File: src/rtl/mcycle_ctrl.sv
// mcycle_ctrl: multi-cycle RV32I control unit (FETCH/EXEC/WAIT/WB).
// Data-memory read latency is set by MEM_LAT (1..15 cycles).
// Optional interrupt entry state is built only when MCYCLE_CTRL_INTR_EN is defined.
module mcycle_ctrl #(
   parameter int MEM_LAT = 1
) (
   input  logic        CLK,
   input  logic        RST,
   input  logic [31:0] IR,
   input  logic        BR_EQ,
   input  logic        BR_LT,
   input  logic        BR_LTU,
   output logic        MEM_RDEN1,
   output logic        MEM_RDEN2,
   output logic        MEM_WE2,
   output logic        PC_WE,
   output logic        REG_WE,
   output logic [2:0]  IMM_SEL,
   output logic [2:0]  PC_SEL,
   output logic [3:0]  ALU_FUN,
   output logic        SRCA_SEL,
   output logic [1:0]  SRCB_SEL,
   output logic [1:0]  RF_WR_SEL,
   output logic [2:0]  STATE,
   output logic        ILLEGAL
`ifdef MCYCLE_CTRL_INTR_EN
   ,
   input  logic        INTR,
   output logic        INT_TAKEN
`endif
);

   typedef enum logic [2:0] {
      ST_FETCH = 3'd0,
      ST_EXEC  = 3'd1,
      ST_WAIT  = 3'd2,
      ST_WB    = 3'd3,
      ST_INTR  = 3'd4
   } state_t;

   localparam logic [6:0] OPC_LUI    = 7'b0110111;
   localparam logic [6:0] OPC_AUIPC  = 7'b0010111;
   localparam logic [6:0] OPC_JAL    = 7'b1101111;
   localparam logic [6:0] OPC_JALR   = 7'b1100111;
   localparam logic [6:0] OPC_BRANCH = 7'b1100011;
   localparam logic [6:0] OPC_LOAD   = 7'b0000011;
   localparam logic [6:0] OPC_STORE  = 7'b0100011;
   localparam logic [6:0] OPC_OPIMM  = 7'b0010011;
   localparam logic [6:0] OPC_OP     = 7'b0110011;

   localparam logic [3:0] LOAD_CNT = 4'(MEM_LAT - 1);

   state_t      state;
   state_t      next_state;
   logic [3:0]  cnt;
   logic [3:0]  cnt_next;

   logic [6:0]  opcode;
   logic [2:0]  funct3;
   logic        is_lui, is_auipc, is_jal, is_jalr, is_branch;
   logic        is_load, is_store, is_opimm, is_op, is_known;
   logic        branch_taken;
   logic        irq_req;
   logic [2:0]  dec_imm_sel;
   logic [3:0]  dec_alu_fun;
   logic        dec_srca_sel;
   logic [1:0]  dec_srcb_sel;
   logic        unused_ir;

   assign opcode    = IR[6:0];
   assign funct3    = IR[14:12];
   assign unused_ir = ^{IR[31], IR[29:15], IR[11:7]};

   assign is_lui    = (opcode == OPC_LUI);
   assign is_auipc  = (opcode == OPC_AUIPC);
   assign is_jal    = (opcode == OPC_JAL);
   assign is_jalr   = (opcode == OPC_JALR);
   assign is_branch = (opcode == OPC_BRANCH);
   assign is_load   = (opcode == OPC_LOAD);
   assign is_store  = (opcode == OPC_STORE);
   assign is_opimm  = (opcode == OPC_OPIMM);
   assign is_op     = (opcode == OPC_OP);
   assign is_known  = is_lui | is_auipc | is_jal | is_jalr | is_branch |
                      is_load | is_store | is_opimm | is_op;

`ifdef MCYCLE_CTRL_INTR_EN
   assign irq_req = INTR;
`else
   assign irq_req = 1'b0;
`endif

   assign STATE = state;

   // State register and load-latency counter; reset wins over any transition.
   always_ff @(posedge CLK) begin
      if (RST) begin
         state <= ST_FETCH;
         cnt   <= 4'd0;
      end else begin
         state <= next_state;
         cnt   <= cnt_next;
      end
   end

   // Branch condition select from funct3; 010/011 are not valid branches.
   always_comb begin
      branch_taken = 1'b0;
      case (funct3)
         3'b000:  branch_taken = BR_EQ;
         3'b001:  branch_taken = ~BR_EQ;
         3'b100:  branch_taken = BR_LT;
         3'b101:  branch_taken = ~BR_LT;
         3'b110:  branch_taken = BR_LTU;
         3'b111:  branch_taken = ~BR_LTU;
         default: branch_taken = 1'b0;
      endcase
   end

   // Instruction-field decode shared by EXEC, WAIT and WB.
   always_comb begin
      dec_imm_sel  = 3'd0;
      dec_alu_fun  = 4'b0000;
      dec_srca_sel = 1'b0;
      dec_srcb_sel = 2'd0;
      if (is_lui) begin
         dec_imm_sel  = 3'd3;
         dec_alu_fun  = 4'b1001;
         dec_srca_sel = 1'b1;
      end else if (is_auipc) begin
         dec_imm_sel  = 3'd3;
         dec_srca_sel = 1'b1;
         dec_srcb_sel = 2'd2;
      end else if (is_jal) begin
         dec_imm_sel  = 3'd4;
      end else if (is_jalr || is_load) begin
         dec_srcb_sel = 2'd1;
      end else if (is_store) begin
         dec_imm_sel  = 3'd1;
         dec_srcb_sel = 2'd1;
      end else if (is_branch) begin
         dec_imm_sel  = 3'd2;
      end else if (is_opimm) begin
         dec_alu_fun  = {(funct3 == 3'b101) ? IR[30] : 1'b0, funct3};
         dec_srcb_sel = 2'd1;
      end else if (is_op) begin
         dec_alu_fun  = {IR[30], funct3};
      end
   end

   // Next-state and output decode; every enable defaults low.
   always_comb begin
      next_state = ST_FETCH;
      cnt_next   = cnt;
      MEM_RDEN1  = 1'b0;
      MEM_RDEN2  = 1'b0;
      MEM_WE2    = 1'b0;
      PC_WE      = 1'b0;
      REG_WE     = 1'b0;
      IMM_SEL    = 3'd0;
      PC_SEL     = 3'd0;
      ALU_FUN    = 4'b0000;
      SRCA_SEL   = 1'b0;
      SRCB_SEL   = 2'd0;
      RF_WR_SEL  = 2'd0;
      ILLEGAL    = 1'b0;
`ifdef MCYCLE_CTRL_INTR_EN
      INT_TAKEN  = 1'b0;
`endif
      case (state)
         ST_FETCH: begin
            MEM_RDEN1  = 1'b1;
            next_state = ST_EXEC;
         end
         ST_EXEC: begin
            IMM_SEL  = dec_imm_sel;
            ALU_FUN  = dec_alu_fun;
            SRCA_SEL = dec_srca_sel;
            SRCB_SEL = dec_srcb_sel;
            if (is_load) begin
               MEM_RDEN2  = 1'b1;
               RF_WR_SEL  = 2'd2;
               cnt_next   = LOAD_CNT;
               next_state = (MEM_LAT == 1) ? ST_WB : ST_WAIT;
            end else begin
               PC_WE      = 1'b1;
               RF_WR_SEL  = (is_jal || is_jalr) ? 2'd0 : 2'd2;
               REG_WE     = is_lui | is_auipc | is_jal | is_jalr | is_op | is_opimm;
               MEM_WE2    = is_store;
               ILLEGAL    = ~is_known;
               if (is_jal)
                  PC_SEL = 3'd3;
               else if (is_jalr)
                  PC_SEL = 3'd1;
               else if (is_branch && branch_taken)
                  PC_SEL = 3'd2;
               next_state = irq_req ? ST_INTR : ST_FETCH;
            end
         end
         ST_WAIT: begin
            IMM_SEL    = dec_imm_sel;
            ALU_FUN    = dec_alu_fun;
            SRCA_SEL   = dec_srca_sel;
            SRCB_SEL   = dec_srcb_sel;
            RF_WR_SEL  = 2'd1;
            MEM_RDEN2  = 1'b1;
            cnt_next   = cnt - 4'd1;
            next_state = (cnt <= 4'd1) ? ST_WB : ST_WAIT;
         end
         ST_WB: begin
            IMM_SEL    = dec_imm_sel;
            ALU_FUN    = dec_alu_fun;
            SRCA_SEL   = dec_srca_sel;
            SRCB_SEL   = dec_srcb_sel;
            REG_WE     = 1'b1;
            RF_WR_SEL  = 2'd1;
            PC_WE      = 1'b1;
            next_state = irq_req ? ST_INTR : ST_FETCH;
         end
`ifdef MCYCLE_CTRL_INTR_EN
         ST_INTR: begin
            PC_SEL     = 3'd4;
            PC_WE      = 1'b1;
            INT_TAKEN  = 1'b1;
            next_state = ST_FETCH;
         end
`endif
         default: begin
            next_state = ST_FETCH;
         end
      endcase
   end

endmodule

File: config.mk
export PLATFORM = ihp-sg13g2
export DESIGN_NAME = mcycle_ctrl
export DESIGN_NICKNAME = d
export VERILOG_FILES = /design/src/rtl/mcycle_ctrl.sv
export SDC_FILE = /design/constraint.sdc
export NUM_CORES = 1
export LEC_CHECK = 0
export ABC_AREA = 1
export CORE_AREA = 18 18 81 84
export DETAILED_ROUTE_END_ITERATION = 6
export DIE_AREA = 0 0 99 102
export DONT_BUFFER_PORTS = 1
export GPL_TIMING_DRIVEN = 0
export PLACE_DENSITY = 0.43
export SYNTH_ARGS = -nofsm -noshare
export SYNTH_HDL_FRONTEND = slang
export SYNTH_SLANG_ARGS = --single-unit
File: constraint.sdc
create_clock -name CLK -period 1 [get_ports CLK]
set_input_delay 0.05 -clock CLK [delete_from_list [all_inputs] [get_ports CLK]]
set_output_delay 0.05 -clock CLK [all_outputs]
set_load 0.05 [all_outputs]
# Word-level counts from Yosys, hierarchy flattened
# Cells that the tools add are included.
dict set report op_classes {
  addsub 1
  bitwise 14
  magnitude_cmp 1
  reduce_logical 9
  mux 53
  eq_ne 18
}
# cell count
set ops {}
lappend ops {{2-to-1 mux 4 bit} 10}
lappend ops {{2-to-1 mux 2 bit} 14}
lappend ops {{equality test 7 x 6 -> 1 bit (second input constant)} 3}
lappend ops {{equality test 7 bit (second input constant)} 3}
lappend ops {{2-to-1 mux 1 bit} 18}
lappend ops {{equality test 7 x 5 -> 1 bit (second input constant)} 2}
lappend ops {{equality test 3 bit (second input constant)} 4}
lappend ops {{2-to-1 mux 3 bit} 4}
lappend ops {{bitwise OR 1 bit} 10}
lappend ops {{one-hot mux 4 bit (2 select lines)} 1}
lappend ops {{equality test 7 x 2 -> 1 bit (second input constant)} 1}
lappend ops {{equality test 3 x 1 -> 1 bit (second input constant)} 2}
lappend ops {{equality test 3 x 2 -> 1 bit (second input constant)} 2}
lappend ops {{zero test 3 bit} 2}
lappend ops {{one-hot mux 1 bit (2 select lines)} 3}
lappend ops {{one-hot mux 1 bit (6 select lines)} 1}
lappend ops {{one-hot mux 2 bit (3 select lines)} 1}
lappend ops {{less-or-equal comparator 4 x 1 -> 1 bit (second input constant)} 1}
lappend ops {{inverter 1 bit} 4}
lappend ops {{one-hot mux 2 bit (2 select lines)} 1}
lappend ops {{subtractor 4 x 1 -> 4 bit (second input constant)} 1}
lappend ops {{OR reduction 3 bit} 1}
lappend ops {{logical OR 1 bit} 2}
lappend ops {{inequality test 2 bit (second input constant)} 1}
lappend ops {{4 further kinds} 4}
dict set report totals {
  out_inout_bits 24
  input_bits 37
  ff_bits 7
}

# Longest topological paths before layout
# Gate-level depths: netlist (run 1).
dict set report logic_depth {
  word_depth 12
  depth_mapped 8
  mapped_depth_nobuf 8
}

# Worst setup path before layout (run 1)
# Ideal clock, no wire load.
dict set report synth_path {
  kind {flip-flop to output port}
  from {register state[0] (netlist: STATE[0])}
  to {output port ALU_FUN[1]}
  path_slack_ns -0.476
  path_stages_with_launch 4
  arrival_time_ns 1.426
  t_required_ns 0.950
  path_cell_list {dfrbpq_1 nor2_1 buf_1 nor4_1}
}
dict set report synth_via {
  elab_chain_len 3
}
# item line_no
set synth_rtl {}
lappend synth_rtl {{from (decl)} 53} ;# state_t state;
lappend synth_rtl {{from (signal assigned)} 100} ;# state <= next_state;
lappend synth_rtl {{equality test 3 x 1 -> 1 bit / equality test 3 x 2 -> 1 bit (equally long branches)} 169} ;# case (state)
lappend synth_rtl {{OR reduction 3 bit (no source line) *} --}
lappend synth_rtl {{2-to-1 mux 4 bit *} 169}
lappend synth_rtl {{to (decl)} 20} ;# output logic [3:0] ALU_FUN,
# Mark *: on every way between the ends. The rest lies on a longest branch, timed or not.

# Worst setup path after layout (run 1)
dict set report layout_path {
  from {register state[0] (netlist: STATE[0])}
  to {output port ILLEGAL}
}
dict set report layout_via {
  elab_chain_len 2
}
# item line_no
set layout_rtl {}
lappend layout_rtl {{equality test 3 x 1 -> 1 bit} 169}
lappend layout_rtl {{2-to-1 mux 1 bit} 169}
lappend layout_rtl {{to (decl)} 25} ;# output logic ILLEGAL
# Every way passes these cells.

==> results of run 1 <==
==> Yosys cell counts <==
cell type  instances  area (µm²)
nor2_1            16         116
nand2_1           15         109
inv_1             14        76.2
a21oi_1           11        99.8
dfrbpq_1           6         294
o21ai_1            6        54.4
nand3_1            5        45.4
nor3_1             5        45.4
buf_1              4        29.0
nand2b_1           4        36.3
nand2_2            3        32.7
inv_2              2        14.5
nor2_2             2        21.8
xnor2_1            2        29.0
a21o_1             1        12.7
and3_1             1        12.7
and4_2             1        16.3
nand4_1            1        10.9
nor4_1             1        10.9
tiehi              1        7.26
tielo              1        7.26
xor2_1             1        14.5
==> worst max-delay path, cell delays in order, from the launching register on <==
cell,delay [ps]
dfrbpq_2,290
nand2_2,100
nor2_2,220
and4_2,330
==> layout make-up <==
class,count,area [µm²]
Fill cell,266,2530
Multi-Input combinational cell,75,751
Sequential cell,6,298
Timing Repair Buffer,11,176
Inverter,16,112
Tie cell,8,58.1
Buffer,4,45.4
Clock buffer,4,34.5
==> power by group through the flow <==
stage                     logic, mW  registers, mW  clock network (mW)
after global routing          0.298          0.382               0.149
after global placement        0.180          0.383                   0
after detailed placement      0.183          0.383                   0
after floorplan               0.158          0.378                   0
final                         0.277          0.380               0.130
after CTS                     0.264          0.380               0.136
==> flip-flops by register name (all words and copies together), names as in the netlist <==
register  count
STATE         2
cnt           4
==> metrics by stage <==
step	hold slack, ps	cell area [µm²]
2_1_floorplan	103	1170
3_3_place_gp	107	1170
3_5_place_dp	107	1180
4_1_cts	22.1	1440
5_1_grt	21.2	1480
6_report	28.8	1480
==> routing by layer <==
metal	vias to the layer above	global-route usage (%)	wire [µm]	part of all wire, %
Metal1	363	-	-	-
Metal5	-	0	0	0
Metal4	0	0	18	0.60
Metal2	298	10.6	1590	53
Metal3	12	6.58	1380	46
==> cell families (layout without fill, tap and decap cells) <==
group / Yosys count / after routing / synth area share, %
other cells: 2 / 8 / 1.32
xor+xnor: 3 / 3 / 3.97
simple gates: 54 / 54 / 41.7
buf+inv: 20 / 35 / 10.9
compound gates: 18 / 18 / 15.2
flops: 6 / 6 / 26.8
==> worst min path at each step <==
stage,slack [ps],to,cells after the start
2_1_floorplan,100,cnt[1],1
3_3_place_gp,110,cnt[1],1
3_5_place_dp,110,cnt[1],1
4_1_cts,20,cnt[0],3
5_1_grt,20,cnt[0],3
6_report,30,cnt[0],3
==> repair_timing <==
item,CTS,global route
setup endpoints to repair,17,20
endpoints found under the hold margin,3,0
pin swaps,7,10
gates resized for setup,25,7
setup buffers,7,3
hold buffers,1,0
==> flow_summary.json, run 1 <==
{
  "status": "finished with violations",
  "failed_checks": "setup timing",
  "regToRegEndpoint": "cnt[2]",
  "die_y_um": 102,
  "most-common-layout-cells": "14 x nand2_1, 10 x inv_1, 10 x nor2_2, 9 x buf_1, 8 x nor2_1",
  "setup_tns_ps": -800,
  "ys_types": 22,
  "path_clk_slew_ps": 50,
  "yosysWarnings": 1,
  "grt_pass1_vias": 677,
  "synthCells": 103,
  "maxCapViolCount": 0,
  "place_inst": 110,
  "cts_max_path_buffers": 2,
  "row_count": 17,
  "grt_start_max_net_pins": 8,
  "layout_setup_ws_ps": -136,
  "ant_nets": 0,
  "grt_pass1_wl_um": 4590,
  "syn_area_per_cell_um2": 10.6,
  "crit_fanout": 6,
  "dieArea_um2": 10100,
  "fin_skew_ps": 4.86,
  "pwr-share-comb_pct": 35.2,
  "critPathRequiredTime_ps": 950,
  "ioPinCount": 61,
  "diodes": 0,
  "powerDensity_nw_per_um2": 534,
  "routabilityCongestion": 0.486,
  "via_per_inst": 5.43,
  "rsz0062_at_grt": "yes",
  "dr_total_vias": 673,
  "final_cells": 124,
  "hold_path_class": "input port to flip-flop",
  "place.port_buffers": 0,
  "antenna_found_initial": 0,
  "seq_power_share_pct": 48.3,
  "initial_utilization_pct": 27.3,
  "dp_hpwl_um": 2360,
  "cp-startpoint": "STATE[0]",
  "clk_latency_ps": 150,
  "slew_headroom_pct": 79.8,
  "track_usage_pct": 4.20,
  "p_int_mw": 0.530,
  "finalCritPeriodShare_pct": 114,
  "cts_tree": "built",
  "swShare_pct": 32.7,
  "finalPower_mw": 0.787,
  "regToRegStartpoint": "STATE[1]",
  "path_class": "flip-flop to primary output",
  "syn_area_um2": 1100,
  "setup_viol": 12,
  "rr_worst_depth": 7,
  "rrSetupSlack_ps": -10,
  "ys_seq_area_share_pct": 26.8,
  "cts_sinks": 6,
  "wirelength_um": 2990,
  "drive_gt1_share_pct": 33.1,
  "cts_root_buffer": "buf_2",
  "cp.arrival_ps": 1090,
  "layout.nets": 162,
  "power.leakage_nw": 165,
  "final_common_cell": "nand2_1",
  "hold_viol": 0,
  "fmax_mhz": 881,
  "overflow": 0,
  "ir_drop_mv": 2.90,
  "drv_fanout": 0,
  "switchingPower_mw": 0.257,
  "core_um2": 4010,
  "area_growth_syn_to_layout_pct": 34.6,
  "fin_crit_ps": 1140,
  "ys_ff_latch": 6,
  "num_tap_cells": 0,
  "slew_violations": 0,
  "drt-initial-drc-count": 31,
  "numCtsBuffers": 3,
  "pwr-share-clk_pct": 16.6,
  "min-delay-start": "RST",
  "post-route-util_pct": 36.8,
  "worst_setup_path_end_kind": "primary output",
  "drtPass1Iterations": 4,
  "post-place-ws_ps": -151,
  "start_kind": "flip-flop",
  "wl_per_cell_um": 24.1,
  "drc": 0,
  "die_x_um": 99,
  "critPathCapture": "ILLEGAL",
  "worstMarginPinSlew_ps": 507,
  "htreeDepth": 1
}
(Power assumes the default switching activity.)
==> inputs of run 2 (changes only) <==
Settings changed: PLACE_DENSITY 0.43 to unset, PLACE_DENSITY_LB_ADDON set to 0.12, SETUP_SLACK_MARGIN set to 0.3.
==> run 2 against run 1 <==
Compared with the run above: the flow still finishes with violations (setup timing); via count grew 3.9%; utilization grew 4.0 points; wire length grew 2.4%; final cell count grew 8.1%; global-route usage shrank 0.052 points; power grew 5.7%; register-to-register slack gained 30 ps; first-iteration DRC count grew 9.7%.
==> flow_summary.json, run 2 (synthesis results as in run 1) <==
{
  "die_x_um": 99,
  "rrSetupSlack_ps": 20,
  "top_register": "cnt",
  "largest_reg_flops": 4,
  "area_growth_syn_to_layout_pct": 49.2,
  "finalCritPeriodShare_pct": 117,
  "path_clk_slew_ps": 50,
  "maxCapViolCount": 0,
  "critPathRequiredTime_ps": 950,
  "grt_pass1_vias": 674,
  "diodes": 0,
  "cp.depth": 4,
  "hold_path_depth": 3,
  "ioPinCount": 61,
  "slew_violations": 0,
  "grt_start_max_net_pins": 8,
  "fin_crit_ps": 1170,
  "dieArea_um2": 10100,
  "htreeDepth": 1,
  "drtPass1Iterations": 4,
  "swShare_pct": 32.8,
  "min-delay-start": "RST",
  "ant_nets": 0,
  "pwr-share-clk_pct": 15.6,
  "crit_chain": "nor2_2, buf_8, buf_16, nor4_2",
  "wirelength_um": 3060,
  "critPathCapture": "ALU_FUN[1]",
  "n_fill_cell": 280,
  "hold-worst-slack_ps": 35.4,
  "hold_path_class": "input port to flip-flop",
  "final_common_cell": "buf_1",
  "clk_latency_ps": 150,
  "grt_pass1_wl_um": 4540,
  "drc": 0,
  "finalPower_mw": 0.833,
  "drt-initial-drc-count": 34,
  "drv_fanout": 0,
  "wl_per_cell_um": 22.9,
  "ir_drop_mv": 3.41,
  "switchingPower_mw": 0.273,
  "seq_power_share_pct": 46.1,
  "worstMarginPinSlew_ps": 506,
  "post-place-ws_ps": -148,
  "power.leakage_nw": 154,
  "slowest_delay_ps": 390,
  "start_kind": "flip-flop",
  "routabilityCongestion": 0.458,
  "path_class": "flip-flop to primary output",
  "fmax_mhz": 855,
  "numCtsBuffers": 3,
  "slowest_stage": "nor4_2",
  "dr_total_vias": 699,
  "core_um2": 4010,
  "initial_utilization_pct": 27.3,
  "most-common-layout-cells": "12 x buf_1, 10 x inv_1, 10 x nand2_1, 10 x nor2_2",
  "path_delay_family": "simple AND/OR/NAND/NOR gates",
  "cts_root_buffer": "buf_2",
  "pwr-share-comb_pct": 38.4,
  "layout.nets": 172,
  "antenna_found_initial": 0,
  "rr_worst_depth": 8,
  "powerDensity_nw_per_um2": 509,
  "failed_checks": "setup timing",
  "path_buf_inv": 2,
  "p_int_mw": 0.559,
  "cp.arrival_ps": 1120,
  "layout_setup_ws_ps": -170,
  "cts_tree": "built",
  "hold_viol": 0,
  "regToRegStartpoint": "STATE[0]",
  "cp-startpoint": "STATE[0]",
  "track_usage_pct": 4.15,
  "via_per_inst": 5.22,
  "crit_fanout": 6,
  "slew_headroom_pct": 79.8,
  "status": "finished with violations",
  "dp_hpwl_um": 2380,
  "fin_skew_ps": 8.17,
  "rsz0062_at_grt": "yes",
  "regToRegEndpoint": "cnt[3]",
  "setup_viol": 13,
  "row_count": 17,
  "overflow": 0,
  "die_y_um": 102,
  "post-route-util_pct": 40.8,
  "place.port_buffers": 0,
  "worst_setup_path_end_kind": "primary output",
  "cts_max_path_buffers": 2,
  "cts_sinks": 6,
  "drive_gt1_share_pct": 42.5,
  "num_tap_cells": 0
}
==> run 2: changes by cell type in the layout (fill, tap and decap cells not counted), moves of 2 or more <==
cell     previous run  this run
a21oi_1             5         2
buf_1               9        12
nor3_2              1         3
nand2_2             4         8
buf_2               5         9
nor3_1              4         2
buf_8               1         5
a21oi_2             6         9
nand2_1            14        10
==> run 2: worst min-delay path by stage <==
stage | end | slack [ps]
after global routing | cnt[0] | 50
after floorplan | cnt[1] | 100
after detailed placement | cnt[1] | 110
after global placement | cnt[1] | 110
final | cnt[0] | 40
after CTS | cnt[0] | 30
==> run 2: routing by layer <==
metal,up-vias,routed length [µm],track usage (%)
Metal1,388,-,-
Metal4,0,10,0
Metal5,-,0,0
Metal2,307,1730,11.2
Metal3,4,1320,5.91
==> run 2: cell type report <==
cell class	instances	area, µm²	area share (%)
Clock buffer	4	34.5	2.11
Sequential cell	6	298	18.2
Timing Repair Buffer	21	267	16.3
Tie cell	8	58.1	3.55
Inverter	16	120	7.33
Multi-Input combinational cell	75	797	48.7
Buffer	4	61.7	3.77
==> run 2: what timing repair did <==
| item | in CTS | in global routing |
|---|---|---|
| pin swaps | 13 | 9 |
| setup buffers | 13 | 6 |
| gates resized for setup | 24 | 16 |
| hold endpoints to repair | 3 | 0 |
| hold buffers | 1 | 0 |
| endpoints found under the setup margin | 26 | 26 |
==> run 2: worst register-to-register path: stages (launching register included) <==
cell	delay [ps]
dfrbpq_2	300
nor2_2	90
buf_1	80
buf_2	80
inv_4	30
nand2_2	90
buf_2	110
nand2_2	30
a21oi_2	50
==> run 2: metrics by stage <==
step	area [µm²]	std cells	TNS, ps
finish	1630	134	-1150
global placement	1220	109	-217
CTS	1520	128	-1450
global route	1630	134	-1940
floorplan	1220	109	0
detailed placement	1230	110	-771
==> run 2: power by group through the flow <==
stage                     Sequential, mW  Clock (mW)  Combinational (mW)
after floorplan                    0.379           0               0.175
after CTS                          0.382       0.132               0.292
after global routing               0.386       0.142               0.341
final                              0.384       0.130               0.319
after global placement             0.384           0               0.198
after detailed placement           0.384           0               0.202
==> inputs of run 3 (changes only) <==
Settings changed: BUFFER_PORTS_ARGS set to -buffer_cell sg13g2_buf_1, DONT_BUFFER_PORTS 1 to unset.
==> run 3 against run 2 <==
Compared with the run above: the flow now finishes without violations; sequential cell count unchanged; global-route usage increased by 1.0 points; final cell count increased by 38%; critical path depth increased by 4; sequential share of layout area down 6.1 points; clock skew is 6.8 ps lower; critical path type is now input port to primary output; critical endpoint is now ALU_FUN[0].
==> flow_summary.json, run 3 (synthesis results as in run 1) <==
{
  "layout_setup_ws_ps": 84.3,
  "initial_utilization_pct": 27.3,
  "routabilityCongestion": 0.462,
  "cp.depth": 8,
  "min-delay-start": "RST",
  "core_um2": 4010,
  "cp.arrival_ps": 870,
  "ir_drop_mv": 4.79,
  "num_tap_cells": 0,
  "drive_gt1_share_pct": 53.0,
  "slowest_delay_ps": 160,
  "track_usage_pct": 5.15,
  "htreeDepth": 1,
  "slew_violations": 0,
  "crit_chain": "buf_1, nand2_2, nor2_2, nand4_1, buf_2, nand2b_1, a21oi_1, buf_4",
  "top_register": "cnt",
  "most-common-layout-cells": "34 x buf_1, 24 x buf_8, 16 x buf_2, 13 x nor2_2, 12 x nand2_2",
  "status": "complete, no violations",
  "maxCapViolCount": 0,
  "cts_root_buffer": "buf_2",
  "wirelength_um": 3970,
  "ioPinCount": 61,
  "place_inst": 147,
  "grt_pass1_vias": 895,
  "die_y_um": 102,
  "drtPass1Iterations": 4,
  "final_cells": 185,
  "diodes": 0,
  "post-place-ws_ps": -101,
  "crit_fanout": 4,
  "antenna_found_initial": 0,
  "fin_skew_ps": 1.37,
  "path_clk_slew_ps": 40,
  "ctsHoldBuffers": 0,
  "use_metal2_pct": 14.0,
  "wl_metal2_um": 2300,
  "critPathRequiredTime_ps": 950,
  "path_delay_family": "simple AND/OR/NAND/NOR gates",
  "rr_worst_depth": 7,
  "cp-startpoint": "IR[1]",
  "grt_pass1_wl_um": 5680,
  "cts_max_path_buffers": 2,
  "regToRegEndpoint": "cnt[3]",
  "area_growth_syn_to_layout_pct": 124,
  "finalCritPeriodShare_pct": 91.6,
  "post-route-util_pct": 61.3,
  "use_metal4_pct": 0.376,
  "path_class": "input port to primary output",
  "row_count": 17,
  "numCtsBuffers": 3,
  "dp_hpwl_um": 2500,
  "largest_reg_flops": 4,
  "place.port_buffers": 37,
  "power.leakage_nw": 128,
  "rsz0062_at_grt": "yes",
  "drc": 0,
  "start_kind": "input port",
  "rrSetupSlack_ps": 130,
  "postLayoutCellArea_um2": 2460,
  "final_common_cell": "buf_1",
  "die_x_um": 99,
  "slew_headroom_pct": 91.3,
  "path_buf_inv": 3,
  "cts_sinks": 6,
  "worst_setup_path_end_kind": "primary output",
  "dr_total_vias": 913,
  "clk_latency_ps": 150,
  "placed_cell_area_um2": 1500,
  "drv_fanout": 0,
  "layout.nets": 223,
  "critPathCapture": "ALU_FUN[0]",
  "via_per_inst": 4.94,
  "powerDensity_nw_per_um2": 394,
  "finalPower_mw": 0.969,
  "hold_path_class": "input port to flip-flop",
  "grt_start_max_net_pins": 8,
  "ant_nets": 0,
  "worstMarginPinSlew_ps": 219,
  "grt_util_metal3_pct": 6.99,
  "regToRegStartpoint": "STATE[1]",
  "slowest_stage": "buf_4",
  "overflow": 0,
  "setup_viol": 0,
  "dieArea_um2": 10100,
  "wl_metal3_um": 1500,
  "n_fill_cell": 208,
  "cts_tree": "built",
  "fmax_mhz": 1090,
  "hold_viol": 0,
  "fin_crit_ps": 916,
  "busiest_layer": "Metal2",
  "drt-initial-drc-count": 56,
  "dr_wl_metal4_um": 175,
  "wl_per_cell_um": 21.5
}
run 3: changes by cell type in the layout (fill, tap and decap cells not counted), sizes merged:
cell / change
buf: +52
dlygate4sd3: -1
run 3: how the worst min path moves through the flow:
stage | to | slack [ps] | cells after the start
after global routing | cnt[2] | 100 | 2
after floorplan | cnt[1] | 100 | 1
after CTS | cnt[1] | 90 | 2
after detailed placement | cnt[1] | 230 | 2
final | cnt[2] | 90 | 2
after global placement | cnt[1] | 230 | 2
run 3: routing by layer:
metal	up-vias	part of all wire, %
Metal1	490	-
Metal2	399	58
Metal3	24	38
Metal4	0	4.4
Metal5	-	0
run 3: power by group:
part | total [mW] | switching (mW) | internal, mW
Sequential | 0.367 | 0.0164 | 0.351
Combinational | 0.475 | 0.234 | 0.241
Clock | 0.127 | 0.0566 | 0.0701
Total | 0.969 | 0.307 | 0.662
run 3: repair_timing:
item | in CTS | in global routing
setup buffers | 26 | 8
setup endpoints to repair | 26 | 27
pin swaps | 23 | 14
gates resized for setup | 102 | 22
run 3: worst reg2reg max path: cells and delay by family, from the launching register on:
kind            cells  stage delay, ps
simple gates        5             390
flops               1             220
buf+inv             1             100
compound gates      1              50
run 3: layout make-up:
cell class | instances | area, µm² | area share (%)
clock buffer | 4 | 34.5 | 1.40
sequential | 6 | 298 | 12.1
inverter | 16 | 147 | 5.98
multi-input combinational | 75 | 818 | 33.3
timing repair buffer | 72 | 1060 | 43.0
buffer | 4 | 45.4 | 1.85
tie | 8 | 58.1 | 2.36
run 3: per-stage QoR:
step                hold slack, ps  TNS, ps
CTS                           85.2        0
detailed placement             234     -316
global route                  96.0        0
finish                        89.0        0
floorplan                      103        0
global placement               231     -194
